**config.mk**
```make
export PLATFORM = asap7
export DESIGN_NAME = fhe_cmd_issuer
export DESIGN_NICKNAME = d
export VERILOG_FILES = /design/src/rtl/fhe_cmd_issuer.sv
export SDC_FILE = /design/constraint.sdc
export NUM_CORES = 1
export LEC_CHECK = 0
export ABC_AREA = 1
export BUFFER_PORTS_ARGS = -buffer_cell BUFx2_ASAP7_75t_R
export CAP_MARGIN = 20
export CORE_ASPECT_RATIO = 0.7
export CORE_MARGIN = 1
export CORE_UTILIZATION = 50
export CORNER = BC
export DETAILED_ROUTE_END_ITERATION = 8
export PLACE_DENSITY = 0.8
export SETUP_SLACK_MARGIN = 30.0
export SLEW_MARGIN = 20
export SYNTH_ARGS = -nofsm -noshare
export SYNTH_HDL_FRONTEND = slang
export SYNTH_SLANG_ARGS = --single-unit
export TNS_END_PERCENT = 1
```
**constraint.sdc**
```tcl
# times in ps, capacitances in fF
create_clock -name clk -period 1220 [get_ports clk]
set_clock_uncertainty 10 [all_clocks]
set_input_delay 244 -clock clk [delete_from_list [all_inputs] [get_ports clk]]
set_output_delay 244 -clock clk [all_outputs]
set_load 5 [all_outputs]
```
**src/rtl/fhe_cmd_issuer.sv**
```systemverilog
// fhe_cmd_issuer: host command FIFO (host_cmd_*) issuing one command at a time to the FHE ALU (alu_*), with a WAIT timeout, a held response port (rsp_*) and an issued_cnt tally
module fhe_cmd_issuer #(
  parameter int DATA_W  = 64,
  parameter int OP_W    = 8,
  parameter int QDEPTH  = 4,
  parameter int TIMEOUT = 1024
) (
  input  logic              clk,
  input  logic              rst,
  input  logic              host_cmd_valid,
  output logic              host_cmd_ready,
  input  logic [OP_W-1:0]   host_cmd_op,
  input  logic [DATA_W-1:0] host_cmd_data,
  output logic              alu_cmd_valid,
  output logic [OP_W-1:0]   alu_cmd_op,
  output logic [DATA_W-1:0] alu_cmd_data,
  input  logic              alu_busy,
  input  logic              alu_done,
  input  logic [DATA_W-1:0] alu_result,
  output logic              rsp_valid,
  input  logic              rsp_ready,
  output logic [DATA_W-1:0] rsp_data,
  output logic [1:0]        rsp_status,
  output logic [15:0]       issued_cnt
);
  localparam int AW = $clog2(QDEPTH);
  localparam int TW = $clog2(TIMEOUT + 1);
  typedef enum logic [1:0] {IDLE, ISSUE, WAIT, RESP} state_t;
  state_t state, state_n;
  logic [OP_W+DATA_W-1:0] mem [QDEPTH];
  logic [AW-1:0] wp, rp;
  logic [AW:0] cnt;
  logic [TW-1:0] timer;
  logic [OP_W-1:0] last_op;
  logic [DATA_W-1:0] last_data;
  logic [OP_W-1:0] head_op;
  logic [DATA_W-1:0] head_data;
  logic push, finish;
  assign host_cmd_ready = ~rst & (cnt != (AW+1)'(QDEPTH));
  assign push = host_cmd_valid & host_cmd_ready;
  assign {head_op, head_data} = mem[rp];
  assign alu_cmd_op = alu_cmd_valid ? head_op : last_op;
  assign alu_cmd_data = alu_cmd_valid ? head_data : last_data;
  assign rsp_valid = state == RESP;
  assign finish = state == WAIT && (alu_done || timer == TW'(TIMEOUT - 1));
  always_comb begin
    state_n = state;
    alu_cmd_valid = 1'b0;
    case (state)
      IDLE:    state_n = cnt != '0 ? ISSUE : IDLE;
      ISSUE: begin
        alu_cmd_valid = ~alu_busy;
        state_n = alu_busy ? ISSUE : WAIT;
      end
      WAIT:    state_n = finish ? RESP : WAIT;
      default: state_n = rsp_ready ? IDLE : RESP;
    endcase
  end
  always_ff @(posedge clk or posedge rst)
    if (rst) state <= IDLE;
    else state <= state_n;
  always_ff @(posedge clk)
    if (push) mem[wp] <= {host_cmd_op, host_cmd_data};
  always_ff @(posedge clk or posedge rst)
    if (rst) begin
      wp <= '0;
      rp <= '0;
      cnt <= '0;
    end else begin
      wp <= wp + AW'(push);
      rp <= rp + AW'(alu_cmd_valid);
      cnt <= cnt + (AW+1)'(push) - (AW+1)'(alu_cmd_valid);
    end
  always_ff @(posedge clk or posedge rst)
    if (rst) begin
      timer <= '0;
      issued_cnt <= '0;
      last_op <= '0;
      last_data <= '0;
      rsp_data <= '0;
      rsp_status <= '0;
    end else begin
      timer <= state == WAIT ? timer + 1'b1 : '0;
      if (alu_cmd_valid) begin
        issued_cnt <= issued_cnt + 1'b1;
        last_op <= head_op;
        last_data <= head_data;
      end
      if (finish) begin
        rsp_data <= alu_done ? alu_result : '0;
        rsp_status <= alu_done ? 2'b00 : 2'b01;
      end
    end
endmodule

```
# [Yosys cells after proc, flatten, opt, wreduce, memory -nomap -nowiden]
# Memory sizes are Yosys's and may differ from the RTL's.
# Index checks and enable logic that the tools add are counted.
[op_classes] addsub=6 eq_ne=5 n_mux=13 n_bitwise=4 reduce_logical=4
[op_table] cell="$mux W64" count=2
[op_table] cell="$add A16 B1 Y16 const B" count=1
[op_table] cell="$add A11 B1 Y11 const B" count=1
[op_table] cell="$eq A11 B10 Y1 const B" count=1
[op_table] cell="$mux W11" count=1
[op_table] cell="$mux W8" count=1
[op_table] cell="$mux W1" count=6
[op_table] cell="$pmux W2 S3" count=1
[op_table] cell="$add A2 B1 Y2" count=2
[op_table] cell="$eq A2 B2 Y1 const B" count=2
[op_table] cell="$mux W2" count=2
[op_table] cell="$add A3 B1 Y3" count=1
[op_table] cell="$ne A3 B3 Y1 const B" count=1
[op_table] cell="$reduce_bool A3 Y1" count=1
[op_table] cell="$sub A3 B1 Y3" count=1
[op_table] cell="$and A1 B1 Y1" count=2
[op_table] cell="$eq A2 B1 Y1 const B" count=1
[op_table] cell="$logic_not A2 Y1" count=1
[op_table] cell="$not A1 Y1" count=2
[op_table] cell="$logic_and A1 B1 Y1" count=1
[op_table] cell="$logic_or A1 B1 Y1" count=1
[word_totals] reg_bits=174 ram_bits=288 out_inout_bits=157 mem_count=1
[memory_table] name="mem" words=4 word_bits=72 read_ports=1 rd_ports_with_merged_regs=0 write_ports=1 line="30" rtl="logic [OP_W+DATA_W-1:0] mem [QDEPTH];"

# [Longest topological paths before layout]
# Gate-level depths: netlist (run 1).
[depth] depth_word=5 depth_mapped=10 mapped_depth_nobuf=8

# [Worst setup path before layout (run 1)]
# Ideal clock, no wire load.
[synth_path] path_type="input to output" startpoint="in alu_busy" endpoint="out alu_cmd_data[14]" arrival_time_ps=366.7 required_time_ps=966.0 slack_ps=599.3 cell_stages=7 path_cell_list="NOR2x2 > AND2x2 > INVx1 > BUFx2 > BUFx2 > AO21x1 > OAI21x1"
[synth_via] elab_chain_len=3
[synth_rtl] item="from (decl)" line="17" rtl="input logic alu_busy,"
[synth_rtl] item="$not A1 Y1" line="52" rtl="alu_cmd_valid = ~alu_busy;"
[synth_rtl] item="$mux W1" line="49" rtl="case (state)"
[synth_rtl] item="$mux W64"
[synth_rtl] item="to (decl)" line="16" rtl="output logic [DATA_W-1:0] alu_cmd_data,"
# No other way between the ends.

# [Worst setup path after layout (run 1)]
[layout_path] startpoint="in alu_busy" endpoint="out alu_cmd_data[47]"
# Same word-level chain as after synthesis.

==> results of run 1 <==
worst paths after layout:
kind,start,end,slack [ps],cells after the start
max reg2reg,cnt[1],mem[1][28],804,8
min,mem[3][33],mem[3][33],24,1
min in group asynchronous,rst,cnt[2],176,2
max in group asynchronous,rst,last_data[42],875,4
min reg2reg,mem[3][33],mem[3][33],24,1
max,alu_busy,alu_cmd_data[47],430,8
area by class of cell:
type | count | area (um2)
fill | 2715 | 248.0
multi-input combinational | 1198 | 122.1
inverter | 171 | 7.582
tie | 174 | 7.611
sequential | 461 | 149.6
clock buffer | 32 | 8.281
timing repair buffer | 322 | 25.47
tap | 186 | 5.424
clock inverter | 9 | 0.9769
kinds of logic (layout without fill, tap and decap cells):
family | after synthesis | count (layout) | synth area share
AOI/OAI and AO/OA | 813 | 813 | 0.2946
xor gates and xnor gates | 18 | 18 | 0.009905
adders and majority gates | 1 | 1 | 0.0007004
buffers and inverters | 314 | 534 | 0.06769
and+or+nand+nor | 366 | 366 | 0.1137
other | 2 | 174 | 0.0003002
DFF | 461 | 461 | 0.5132
synthesized netlist by cell type (5+ instances only):
library cell             instances
AND2x2_ASAP7_75t_R              10
AND3x1_ASAP7_75t_R              10
AO21x1_ASAP7_75t_R             371
BUFx2_ASAP7_75t_R               96
BUFx3_ASAP7_75t_R               14
BUFx4f_ASAP7_75t_R              27
BUFx6f_ASAP7_75t_R               6
DFFASRHQNx1_ASAP7_75t_R        173
DFFHQNx1_ASAP7_75t_R           288
INVx1_ASAP7_75t_R              171
NAND2x1_ASAP7_75t_R            302
NOR2x1_ASAP7_75t_R              22
NOR2x2_ASAP7_75t_R               7
OA21x2_ASAP7_75t_R               5
OAI21x1_ASAP7_75t_R            365
OAI22x1_ASAP7_75t_R             65
XOR2x2_ASAP7_75t_R              18
metrics by stage:
stage	cell area, um2	instances	total power (W)
6_report	327.0	2553	0.002841
5_1_grt	327.0	2553	0.002929
4_1_cts	326.1	2550	0.002848
3_5_place_dp	316.8	2509	0.002468
3_3_place_gp	315.8	2505	0.002445
2_1_floorplan	299.0	2147	0.002222
registers in the layout, indices dropped and copies added (netlist names):
signal / flops
mem: 288
last_data: 64
rsp_data: 64
issued_cnt: 16
timer: 11
last_op: 8
cnt: 3
rp: 2
state: 2
wp: 2
rsp_status: 1
power groups by stage:
stage          Clock (W)  Combinational, W  Sequential [W]
6_report        0.000391           0.00119         0.00126
4_1_cts         0.000396           0.00119         0.00126
2_1_floorplan          0          0.000970         0.00125
3_3_place_gp           0           0.00117         0.00127
5_1_grt         0.000411           0.00124         0.00127
3_5_place_dp           0           0.00119         0.00128
layer usage:
metal / share of wire / vias to the layer above
M7: 0 / -
M1: - / 7102
M4: 0.088 / 306
M3: 0.49 / 1095
M5: 0.063 / 0
M2: 0.36 / 10420
M6: 0 / 0
critical path, stage by stage:
cell and delay (ps):
BUFx2_ASAP7_75t_R 13, NOR2x2_ASAP7_75t_R 14, AND2x4_ASAP7_75t_R 33, INVx2_ASAP7_75t_R 53, BUFx3_ASAP7_75t_R 39, AO21x1_ASAP7_75t_R 38
OAI21x1_ASAP7_75t_R 8, BUFx2_ASAP7_75t_R 25
==> PnR_summary.wiki, run 1 <==
{| class="wikitable"
! Metric !! Value
|-
| Root cell of the clock tree || BUFx8_ASAP7_75t_R
|-
| Library cell occupying the most area in the post-synthesis netlist || DFFHQNx1_ASAP7_75t_R
|-
| Worst IR Drop VDD || ~0.0028 V
|-
| Total setup violations reported at the end of the flow || 0
|-
| # Max-Cap Violations || 0
|-
| Portion of total power attributed to sequential cells || 0.443
|-
| Post-Route WL || 5901 um
|-
| Source-to-sink clock delay at the later pin of the worst-skew pair || 72 ps
|-
| Total leakage power || between 150 and 200 nW
|-
| Vias in the first global route || 18050
|-
| Fraction of the core area covered by cells at the end of the flow || 0.5687
|-
| Nature of the critical path startpoint || input pin
|-
| Leading cell types in the layout, fill and taps excluded || AO21x1_ASAP7_75t_R (371), OAI21x1_ASAP7_75t_R (365), NAND2x1_ASAP7_75t_R (302)
|-
| Setup TNS after final layout || 0 ps
|-
| Switching share of power || 0.3847
|-
| Synth top area share || 0.2882
|-
| Post-Synthesis Mean Instance Area || 0.1476 um2
|-
| Hold Vio Cnt, Final || 0
|-
| Power density cells || between 8000 and 9000 nW/um2
|-
| Wire length of the first global-routing pass || 9256 um
|-
| Most common flop cell mapped by yosys || DFFHQNx1_ASAP7_75t_R
|-
| Cell types with the largest area share after synthesis || DFFHQNx1_ASAP7_75t_R (29%), DFFASRHQNx1_ASAP7_75t_R (23%), OAI21x1_ASAP7_75t_R (15%)
|-
| Diode count || 0
|-
| Global routing usage on M2 || 0.2318
|-
| Detailed-route DRC error count || 0
|-
| Outcome || finished clean
|-
| GR M3 Demand/Resource || 0.2155
|-
| Horiz. Die Dim || 30.86 um
|-
| Core box area || 575.1 um2
|-
| CP Data Arrival Time || roughly 540 ps
|-
| Transition time of the tightest slew-check pin || ~270 ps
|-
| Count of cell types in the netlist || 31
|-
| Clock tree buffer depth || 3
|-
| Slack of the critical path || about 430 ps
|-
| Setup repair after global routing missed its margin || false
|-
| Row Count || 74
|-
| TritonCTS clock tree || built
|-
| Clock Sink Count || 461
|-
| Yosys warning count || 1
|-
| Num CTS Buffers || 23
|-
| Worst path required time || ~970 ps
|-
| Final net count || about 2500
|-
| Fraction of layout cells with a size suffix above 1 || 0.1753
|-
| Worst Setup Slack post-DPL || between 400 and 500 ps
|-
| Crit-path max FO || 45
|-
| Power spent charging and discharging nets || between 0.001 and 0.0015 W
|-
| Number of instances in the synthesized netlist || 1975
|-
| Initial core utilization || 0.5068
|-
| Routed wl M3 || slightly below 3000 um
|-
| Max Slew Vio Count || 0
|-
| Global routing M4 resource utilization || 0.02238
|-
| Register bit total from synthesis || roughly 460
|-
| Portion of total power attributed to combinational logic || 0.419
|-
| Final period demand of the worst path || roughly 800 ps
|-
| CTS H-Tree Depth || 1
|-
| Post-cts sizing count || 0
|-
| Ports placed on the boundary || around 300
|-
| Area of the die || 685.0 um2
|-
| Fraction of registers with async set/reset || 0.3753
|-
| Post-synthesis sequential area ratio || 0.5132
|-
| Global-route congestion overflow total || 0
|-
| Register clock-pin slew on the reported worst setup and hold paths || between 10 and 15 ps
|-
| ANT nets after route || 0
|-
| Hold_buf cts || 0
|-
| Type of the setup path with the least slack || in2out
|-
| Area of the mapped netlist || around 290 um2
|-
| Setup repair bufs after CTS || 0
|-
| Maximum achievable frequency || 1265 MHz
|-
| Max-Slew Margin vs Limit || 0.1698
|-
| All-layer global routing usage || 0.1025
|-
| Routed M4 length || 519 um
|-
| DP HPWL || roughly 4000 um
|-
| Length of routed wiring on M2 || around 2100 um
|-
| Final critical-path share of the clock period || 0.6479
|-
| Area growth from synthesis to layout || 12.21%
|-
| Port Buffers || 297
|-
| Average wire per cell in the routed design || between 2 and 2.5 um
|-
| Via count || between 15000 and 20000
|-
| Final estimated routing congestion in global placement || between 0.5 and 0.6
|-
| Type of destination of the critical path || output pin
|-
| Commonest non-fill, non-tap cell in the layout || AO21x1_ASAP7_75t_R
|-
| Number of DRC markers after the initial detailed-route iteration || about 350
|-
| Number of optimization iterations in the first detailed-route pass || 4
|-
| Share of power burned in the clock network || 0.138
|-
| Routed vias/inst || 7.410
|-
| Worst hold slack across all endpoints || between 20 and 25 ps
|-
| Layer carrying the most global-route usage || M2
|-
| Internal power || between 0.0015 and 0.002 W
|-
| Die span in y || approximately 22 um
|-
| Pin count of the biggest net entering global routing || between 100 and 150
|-
| Hold crit path type || reg2reg
|}
Power figures use the tool's default switching activity.
==> run 2, diff against run 1 <==
PLACE_DENSITY = 0.83   (was 0.8)
clock period = 633 ps   (was 1220 ps; I/O delays follow)
==> run 2 against run 1 <==
  * Global-route usage barely moved
  * Setup slack lost 310 ps
  * Hold slack hardly changed
  * Combinational power rose by 91%
  * Final cell count about the same
  * Die area stayed put
  * Largest cell class unchanged
  * Via count grew 0.42%
  * First-iteration DRC count grew 22%
  * Total power increased by 93%
  * Routed wire length barely moved
  * Sequential power grew 93%
  * Final area barely moved
==> PnR_summary.wiki, run 2 (same netlist as run 1, synthesis figures left out) <==
{| class="wikitable"
! Metric !! Value
|-
| Post-cts sizing count || 0 (unchanged)
|-
| Routed M4 length || 529 um (+1.9%)
|-
| Worst path required time || 496 ps (-470 ps)
|-
| Max Slew Vio Count || 0 (unchanged)
|-
| Area taken by flip-flops and latches || 149.6 um2 (unchanged)
|-
| # Max-Cap Violations || 0 (unchanged)
|-
| Worst path cell trace || BUFx6f, INVx2, BUFx6f, AO21x1, AO21x1, AO21x1, OAI21x1, BUFx2
|-
| Via count || 19000 (+0.42%)
|-
| Final critical-path share of the clock period || 0.8165
|-
| Initial core utilization || 0.5068 (unchanged)
|-
| Master of the slowest instance on the critical path || INVx2_ASAP7_75t_R
|-
| Num CTS Buffers || 23 (unchanged)
|-
| Number of DRC markers after the initial detailed-route iteration || 428 (+22%)
|-
| Number of optimization iterations in the first detailed-route pass || 4 (unchanged)
|-
| Crit-path max FO || 73 (+62%)
|-
| Fraction of layout cells with a size suffix above 1 || 0.1742 (-0.001120)
|-
| CP top delay family || buffers and inverters
|-
| Transition time of the tightest slew-check pin || 273.8 ps (+8.126 ps)
|-
| Clock Sink Count || 461 (unchanged)
|-
| Port Buffers || 297 (unchanged)
|-
| Worst hold slack across all endpoints || 24.26 ps (-0.04270 ps)
|-
| Hold crit path type || reg2reg
|-
| Crit path largest cell delay || 50 ps (-3 ps)
|-
| Source-to-sink clock delay at the later pin of the worst-skew pair || 72 ps (about the same)
|-
| Average wire per cell in the routed design || 2.311 um (about the same)
|-
| Register clock-pin slew on the reported worst setup and hold paths || 16 ps (+2 ps)
|-
| DP HPWL || 4087 um (-0.59%)
|-
| ANT nets after route || 0 (unchanged)
|-
| Global-route congestion overflow total || 0 (unchanged)
|-
| Die span in y || 22.20 um (unchanged)
|-
| Total setup violations reported at the end of the flow || 0 (unchanged)
|-
| Biggest register || mem
|-
| Post-Route WL || 5896 um (about the same)
|-
| Internal power || 0.003390 W (+94%)
|-
| Final period demand of the worst path || around 520 ps
|-
| Share of power burned in the clock network || 0.146 (+0.008)
|-
| Commonest non-fill, non-tap cell in the layout || AO21x1_ASAP7_75t_R
|-
| Slack of the critical path || 116.1 ps (-313.5 ps)
|-
| CP bufs+invs || 4 (unchanged)
|-
| Setup repair bufs after CTS || 0 (unchanged)
|-
| Ports placed on the boundary || 299 (unchanged)
|-
| Type of destination of the critical path || output pin
|-
| Horiz. Die Dim || 30.86 um (unchanged)
|-
| Total leakage power || 164.3 nW (about the same)
|-
| Most common cell type on the critical path || AO21x1_ASAP7_75t_R
|-
| Portion of total power attributed to sequential cells || 0.442 (about the same)
|-
| Post-place instance area || 317.0 um2 (about the same)
|-
| Area taken by multi-input logic gates || 122.1 um2 (unchanged)
|-
| Final Cell Area || 326.8 um2 (about the same)
|-
| Hold Vio Cnt, Final || 0 (unchanged)
|-
| Total power of the final layout || 0.005495 W (+93%)
|-
| Power density cells || 16820 nW/um2 (+94%)
|-
| Core box area || 575.1 um2 (unchanged)
|-
| Routed wl M3 || 2906 um (+0.28%)
|-
| TritonCTS clock tree || built
|-
| Hold_buf cts || 0 (unchanged)
|-
| Worst IR Drop VDD || 0.004577 V (+65%)
|-
| Area of the die || 685.0 um2 (unchanged)
|-
| Length of routed wiring on M2 || 2073 um (-1.9%)
|-
| Switching share of power || 0.3831 (-0.001662)
|-
| Portion of total power attributed to combinational logic || 0.413 (-0.006)
|-
| Max-Slew Margin vs Limit || 0.1444 (-0.02539)
|-
| Detailed-route DRC error count || 0 (unchanged)
|-
| Setup TNS after final layout || 0 ps (unchanged)
|-
| Final estimated routing congestion in global placement || 0.5472 (-5.4%)
|-
| Nature of the critical path startpoint || flip-flop
|-
| Vias in the first global route || 18300 (+1.4%)
|-
| Type of the setup path with the least slack || reg2out
|-
| Maximum achievable frequency || a little under 2000 MHz
|-
| Root cell of the clock tree || BUFx8_ASAP7_75t_R
|-
| CP Data Arrival Time || 380 ps (-156 ps)
|-
| Wire length of the first global-routing pass || 9293 um (+0.40%)
|-
| Clock tree buffer depth || 3 (unchanged)
|-
| Pin count of the biggest net entering global routing || 145 (unchanged)
|-
| Routed vias/inst || 7.447 (+0.50%)
|-
| Power spent charging and discharging nets || 0.002105 W (+93%)
|-
| Area growth from synthesis to layout || 12.12% (about the same)
|-
| All-layer global routing usage || 0.1023 (-0.0002351)
|-
| Final net count || 2492 (-0.080%)
|-
| Regs by FF count || mem x288, last_data x64, rsp_data x64
|-
| Worst Setup Slack post-DPL || 160.3 ps (-291.7 ps)
|-
| Row Count || 74 (unchanged)
|-
| Setup repair after global routing missed its margin || false
|-
| Outcome || finished clean
|-
| Leading cell types in the layout, fill and taps excluded || AO21x1_ASAP7_75t_R (371), OAI21x1_ASAP7_75t_R (365), NAND2x1_ASAP7_75t_R (302)
|-
| Diode count || 0 (unchanged)
|-
| Fillcell total || 2726 (+0.41%)
|-
| CTS H-Tree Depth || 1 (unchanged)
|-
| Number of flip-flops under the largest register name || 288 (unchanged)
|}
[run 2: path summary, 6_finish.rpt]
path	start	endpoint	slack, ps	cells past startpoint
max in group asynchronous	rst	last_data[38]	421	3
worst max-delay path	rp[1]	alu_cmd_data[19]	116	8
min in group asynchronous	rst	last_data[57]	71	2
worst min-delay path	mem[3][54]	mem[3][54]	24	1
worst min register to register	mem[3][54]	mem[3][54]	24	1
worst max register to register	state[1]	rsp_data[16]	305	6
[run 2: power groups by stage]
stage                     sequential (W)  clock, W  combinational [W]
after CTS                        0.00243  0.000805            0.00227
final                            0.00243  0.000800            0.00227
after global placement           0.00245         0            0.00224
after detailed placement         0.00247         0            0.00226
after global routing             0.00246  0.000832            0.00237
after floorplan                  0.00241         0            0.00187
[run 2: cell type report]
class                      count  area share
sequential                   461      0.4577
tie                          174     0.02329
tap                          186     0.01660
timing repair buffer         320     0.07545
clock inverter                 6    0.001606
multi-input combinational   1198      0.3737
inverter                     171     0.02320
clock buffer                  35     0.02842
[run 2: metrics by stage]
stage          cells  utilization
4_1_cts         2551       0.5682
2_1_floorplan   2147            -
3_5_place_dp    2510       0.5512
5_1_grt         2551       0.5682
3_3_place_gp    2510       0.5512
6_report        2551       0.5682
[run 2: per-layer routing]
| metal | vias to the layer above | GRT usage |
|---|---|---|
| M1 | 7098 | - |
| M2 | 10490 | 0.2297 |
| M3 | 1079 | 0.2141 |
| M4 | 325 | 0.02350 |
| M5 | 2 | 0.03228 |
| M6 | 2 | 0 |
| M7 | - | 0 |
[run 2: worst reg2reg max path: cells and delay by family, from the launching register on]
family / cells / stage delay, ps
compound gates: 2 / 127
buf+inv: 3 / 86
flops: 1 / 68
simple gates: 1 / 16
==> run 3, diff against run 2 <==
ABC_AREA = 0   (was 1)
clock period = 420 ps   (was 633 ps; I/O delays follow)
==> run 3 against run 2 <==
  * The flow now finishes with violations (slew limit)
  * Core utilization shrank 0.053 points
  * First-iteration DRC count grew 49%
  * Area after synthesis is 2.3% higher
  * Clock-buffer cell count is 2 lower
  * Die area increased by 2.1%
  * Synthesized cell count grew 12%
  * Total power rose by 61%
  * Setup slack got worse by 100 ps
  * Critical endpoint is now alu_cmd_data[34]
  * Largest power group is now combinational logic
  * Combinational power is 85% higher
  * Sequential cell count unchanged
==> PnR_summary.wiki, run 3 <==
{| class="wikitable"
! Metric !! Value
|-
| Hold crit path type || in2reg
|-
| Area taken by flip-flops and latches || 149.6 um2 (unchanged)
|-
| Max Slew Vio Count || 55 (+55)
|-
| Detailed-route DRC error count || 0 (unchanged)
|-
| Worst path required time || 326 ps (-170 ps)
|-
| Cell total after placement || 2710 (+8.0%)
|-
| Worst IR Drop VDD || 0.009433 V (+110%)
|-
| Area of the mapped netlist || 298.1 um2 (+2.3%)
|-
| Total setup violations reported at the end of the flow || 0 (unchanged)
|-
| Length of routed wiring on M2 || 2402 um (+16%)
|-
| Most common flop cell mapped by yosys || DFFHQNx1_ASAP7_75t_R
|-
| Routed M4 length || 898 um (+70%)
|-
| Diode count || 0 (unchanged)
|-
| Hold_buf cts || 0 (unchanged)
|-
| Count of cell types in the netlist || 30 (-3.2%)
|-
| ANT nets after route || 0 (unchanged)
|-
| Horiz. Die Dim || 31.19 um (+1.1%)
|-
| Number of flip-flops under the largest register name || 288 (unchanged)
|-
| Yosys warning count || 1 (unchanged)
|-
| Cell with the most instances after synthesis || INVx1_ASAP7_75t_R
|-
| Final period demand of the worst path || between 400 and 500 ps
|-
| Slack of the critical path || 12.14 ps (-104.0 ps)
|-
| Final estimated routing congestion in global placement || 0.5743 (+5.0%)
|-
| Type of the setup path with the least slack || reg2out
|-
| Global-route congestion overflow total || 0 (unchanged)
|-
| Top cells by count, synth || INVx1_ASAP7_75t_R (379), DFFHQNx1_ASAP7_75t_R (288), AO21x1_ASAP7_75t_R (216), BUFx2_ASAP7_75t_R (193), DFFASRHQNx1_ASAP7_75t_R (173)
|-
| Row Count || 75 (+1.4%)
|-
| Cell types with the largest area share after synthesis || DFFHQNx1_ASAP7_75t_R (28%), DFFASRHQNx1_ASAP7_75t_R (22%), AO21x1_ASAP7_75t_R (6.3%)
|-
| Power density cells || 26450 nW/um2 (+57%)
|-
| # Max-Cap Violations || 0 (unchanged)
|-
| Violated checks || slew limit
|-
| Hold Path Stages || 2 (+1)
|-
| Crit path launch || rp[0]
|-
| Initial core utilization || 0.5058 (-0.0009695)
|-
| Fillcell total || 2749 (+0.84%)
|-
| DP HPWL || 4454 um (+9.0%)
|-
| Simple-gate share of the synthesized area || 0.1786 (+0.06489)
|-
| Fraction of the core area covered by cells at the end of the flow || 0.5677 (about the same)
|-
| Synth top area share || 0.2817 (-0.006468)
|-
| Pin count of the biggest net entering global routing || 146 (+0.69%)
|-
| Die span in y || 22.43 um (+1.0%)
|-
| Clock Sink Count || 461 (unchanged)
|-
| Hold Vio Cnt, Final || 0 (unchanged)
|-
| Reg2reg start || cnt[1]
|-
| Number of optimization iterations in the first detailed-route pass || 4 (unchanged)
|-
| Post-place instance area || 322.1 um2 (+1.6%)
|-
| Area share of fa/ha/maj cells after synthesis || 0.0006847 (-0.00001572)
|-
| All-layer global routing usage || 0.1159 (+0.01365)
|-
| Num CTS Buffers || 23 (unchanged)
|-
| Final Cell Area || 334.6 um2 (+2.4%)
|-
| Max-Slew Margin vs Limit || -0.2329 (-0.3773)
|-
| Dominant combinational cell family by area after synthesis || compound AO/OA/AOI/OAI gates
|-
| Non-filler cells in the finished layout || 2763 (+8.3%)
|-
| TritonCTS clock tree || built
|-
| Area of the die || 699.5 um2 (+2.1%)
|-
| Worst Setup Slack post-DPL || 59.58 ps (-100.7 ps)
|-
| Average wire per cell in the routed design || 2.526 um (+9.3%)
|-
| Fraction of registers with async set/reset || 0.3753 (unchanged)
|-
| Total leakage power || 175.9 nW (+7.1%)
|-
| Library cell occupying the most area in the post-synthesis netlist || DFFHQNx1_ASAP7_75t_R
|-
| Number of DRC markers after the initial detailed-route iteration || 639 (+49%)
|-
| Routed vias/inst || 7.997 (+7.4%)
|-
| Register bit total from synthesis || 461 (unchanged)
|-
| Min-Delay Startpoint || rsp_ready
|-
| Area growth from synthesis to layout || 12.23% (about the same)
|-
| Source-to-sink clock delay at the later pin of the worst-skew pair || 73 ps (about the same)
|-
| Outcome || finished, violations left
|-
| Share of the synthesized area in compound gates (AO/OA/AOI/OAI) || 0.1992 (-0.09537)
|-
| CP Data Arrival Time || 314 ps (-66 ps)
|-
| Type of destination of the critical path || output pin
|-
| Area taken by multi-input logic gates || 116.8 um2 (-4.4%)
|-
| Number of instances in the synthesized netlist || 2218 (+12%)
|-
| Crit-path max FO || 70 (-4.1%)
|-
| Transition time of the tightest slew-check pin || 394.5 ps (+120.7 ps)
|-
| Clock tree buffer depth || 3 (unchanged)
|-
| Commonest non-fill, non-tap cell in the layout || INVx1_ASAP7_75t_R
|-
| Post-Synthesis Mean Instance Area || 0.1344 um2 (-8.9%)
|-
| Routed wl M3 || 3297 um (+13%)
|-
| Setup repair after global routing missed its margin || true
|-
| Regs by FF count || mem x288, last_data x64, rsp_data x64
|-
| CTS H-Tree Depth || 1 (unchanged)
|-
| Register clock-pin slew on the reported worst setup and hold paths || 18 ps (+2 ps)
|-
| Post-Route WL || 6980 um (+18%)
|-
| Port Buffers || 297 (unchanged)
|-
| Wire length of the first global-routing pass || 10660 um (+15%)
|-
| Fraction of layout cells with a size suffix above 1 || 0.2808 (+0.1066)
|-
| Via count || 22100 (+16%)
|-
| Fraction of synthesized cell area in xor and xnor cells || 0.01291 (+0.003005)
|-
| Biggest register || mem
|-
| Final net count || 2702 (+8.4%)
|-
| Leading cell types in the layout, fill and taps excluded || INVx1_ASAP7_75t_R (375), BUFx2_ASAP7_75t_R (300), DFFHQNx1_ASAP7_75t_R (288)
|-
| Ports placed on the boundary || 299 (unchanged)
|-
| Vias in the first global route || 19900 (+8.8%)
|-
| Post-synthesis sequential area ratio || 0.5017 (-0.01152)
|-
| Core box area || 589.4 um2 (+2.5%)
|-
| Setup TNS after final layout || 0 ps (unchanged)
|-
| Final critical-path share of the clock period || 0.9711
|-
| Depth of the most critical reg-to-reg path || 5 (-1)
|-
| Maximum achievable frequency || around 2500 MHz
|-
| Nature of the critical path startpoint || flip-flop
|-
| Root cell of the clock tree || BUFx8_ASAP7_75t_R
|}
==> run 3: cell types whose count changed after synthesis, sizes merged, moves of 63 or more <==
| cell | before | now |
|---|---|---|
| OAI21 | 365 | 4 |
| INV | 171 | 380 |
| AO21 | 372 | 217 |
| NAND2 | 306 | 153 |
| OA211 | 0 | 146 |
| AND4 | 1 | 145 |
| OA21 | 5 | 146 |
| OR3 | 1 | 86 |
| OR4 | 1 | 79 |
| OAI22 | 65 | 0 |
| AO32 | 1 | 64 |
==> run 3: path summary, 6_finish.rpt <==
| check | to | slack (ps) |
|---|---|---|
| worst max-delay path | alu_cmd_data[34] | 12 |
| worst min-delay path | state[1] | 8 |
| worst max register to register | mem[1][68] | 83 |
| worst min register to register | rsp_status[0] | 31 |
| max in group asynchronous | rsp_data[22] | 274 |
| min in group asynchronous | last_data[39] | 15 |
==> run 3: logic make-up (layout without fill, tap and decap cells) <==
| family | count (synthesis) | after routing |
|---|---|---|
| simple gates | 569 | 569 |
| xor+xnor | 24 | 24 |
| fa+ha+maj | 1 | 1 |
| other cells | 2 | 174 |
| compound gates | 580 | 580 |
| flops | 461 | 461 |
| buf+inv | 581 | 766 |
==> run 3: layer usage <==
layer | part of all wire | global-route usage
M7 | 0 | 0
M6 | 0 | 0
M5 | 0.055 | 0.03623
M4 | 0.13 | 0.02665
M3 | 0.47 | 0.2289
M2 | 0.34 | 0.2780
==> run 3: report_power, final <==
| part | switching, W | total (W) | internal (W) |
|---|---|---|---|
| Sequential | 0.000399 | 0.00342 | 0.00302 |
| Clock | 0.000597 | 0.00123 | 0.000628 |
| Combinational | 0.00234 | 0.00421 | 0.00187 |
==> run 3: stage by stage <==
stage                     total power [W]  hold WS, ps
after floorplan                  0.006902        29.24
after global placement           0.007510        30.67
after global routing             0.009085        6.623
after CTS                        0.008767        5.914
final                            0.008851        7.762
after detailed placement         0.007570        31.32
==> run 3: repair_timing <==
item,in CTS,in global routing
pin swaps,0,34
gates resized for setup,2,15
hold endpoints to repair,0,0
setup endpoints to repair,60,66
setup buffers,0,10
==> run 3: area by class of cell <==
cell class,instances,share of cell area
Tie cell,174,0.02275
Clock inverter,8,0.003791
Clock buffer,33,0.02723
Sequential cell,461,0.4470
Tap cell,188,0.01638
Inverter,380,0.05015
Multi-Input combinational cell,1174,0.3490
Timing Repair Buffer,345,0.08371
==> run 3: worst max-delay path, cell delays in order (launching register included) <==
cell and delay, ps:
DFFASRHQNx1_ASAP7_75t_R 50, BUFx6f_ASAP7_75t_R 21, BUFx12f_ASAP7_75t_R 28, OA211x2_ASAP7_75t_R 44, OR3x1_ASAP7_75t_R 22, OA21x2_ASAP7_75t_R 14
BUFx2_ASAP7_75t_R 20
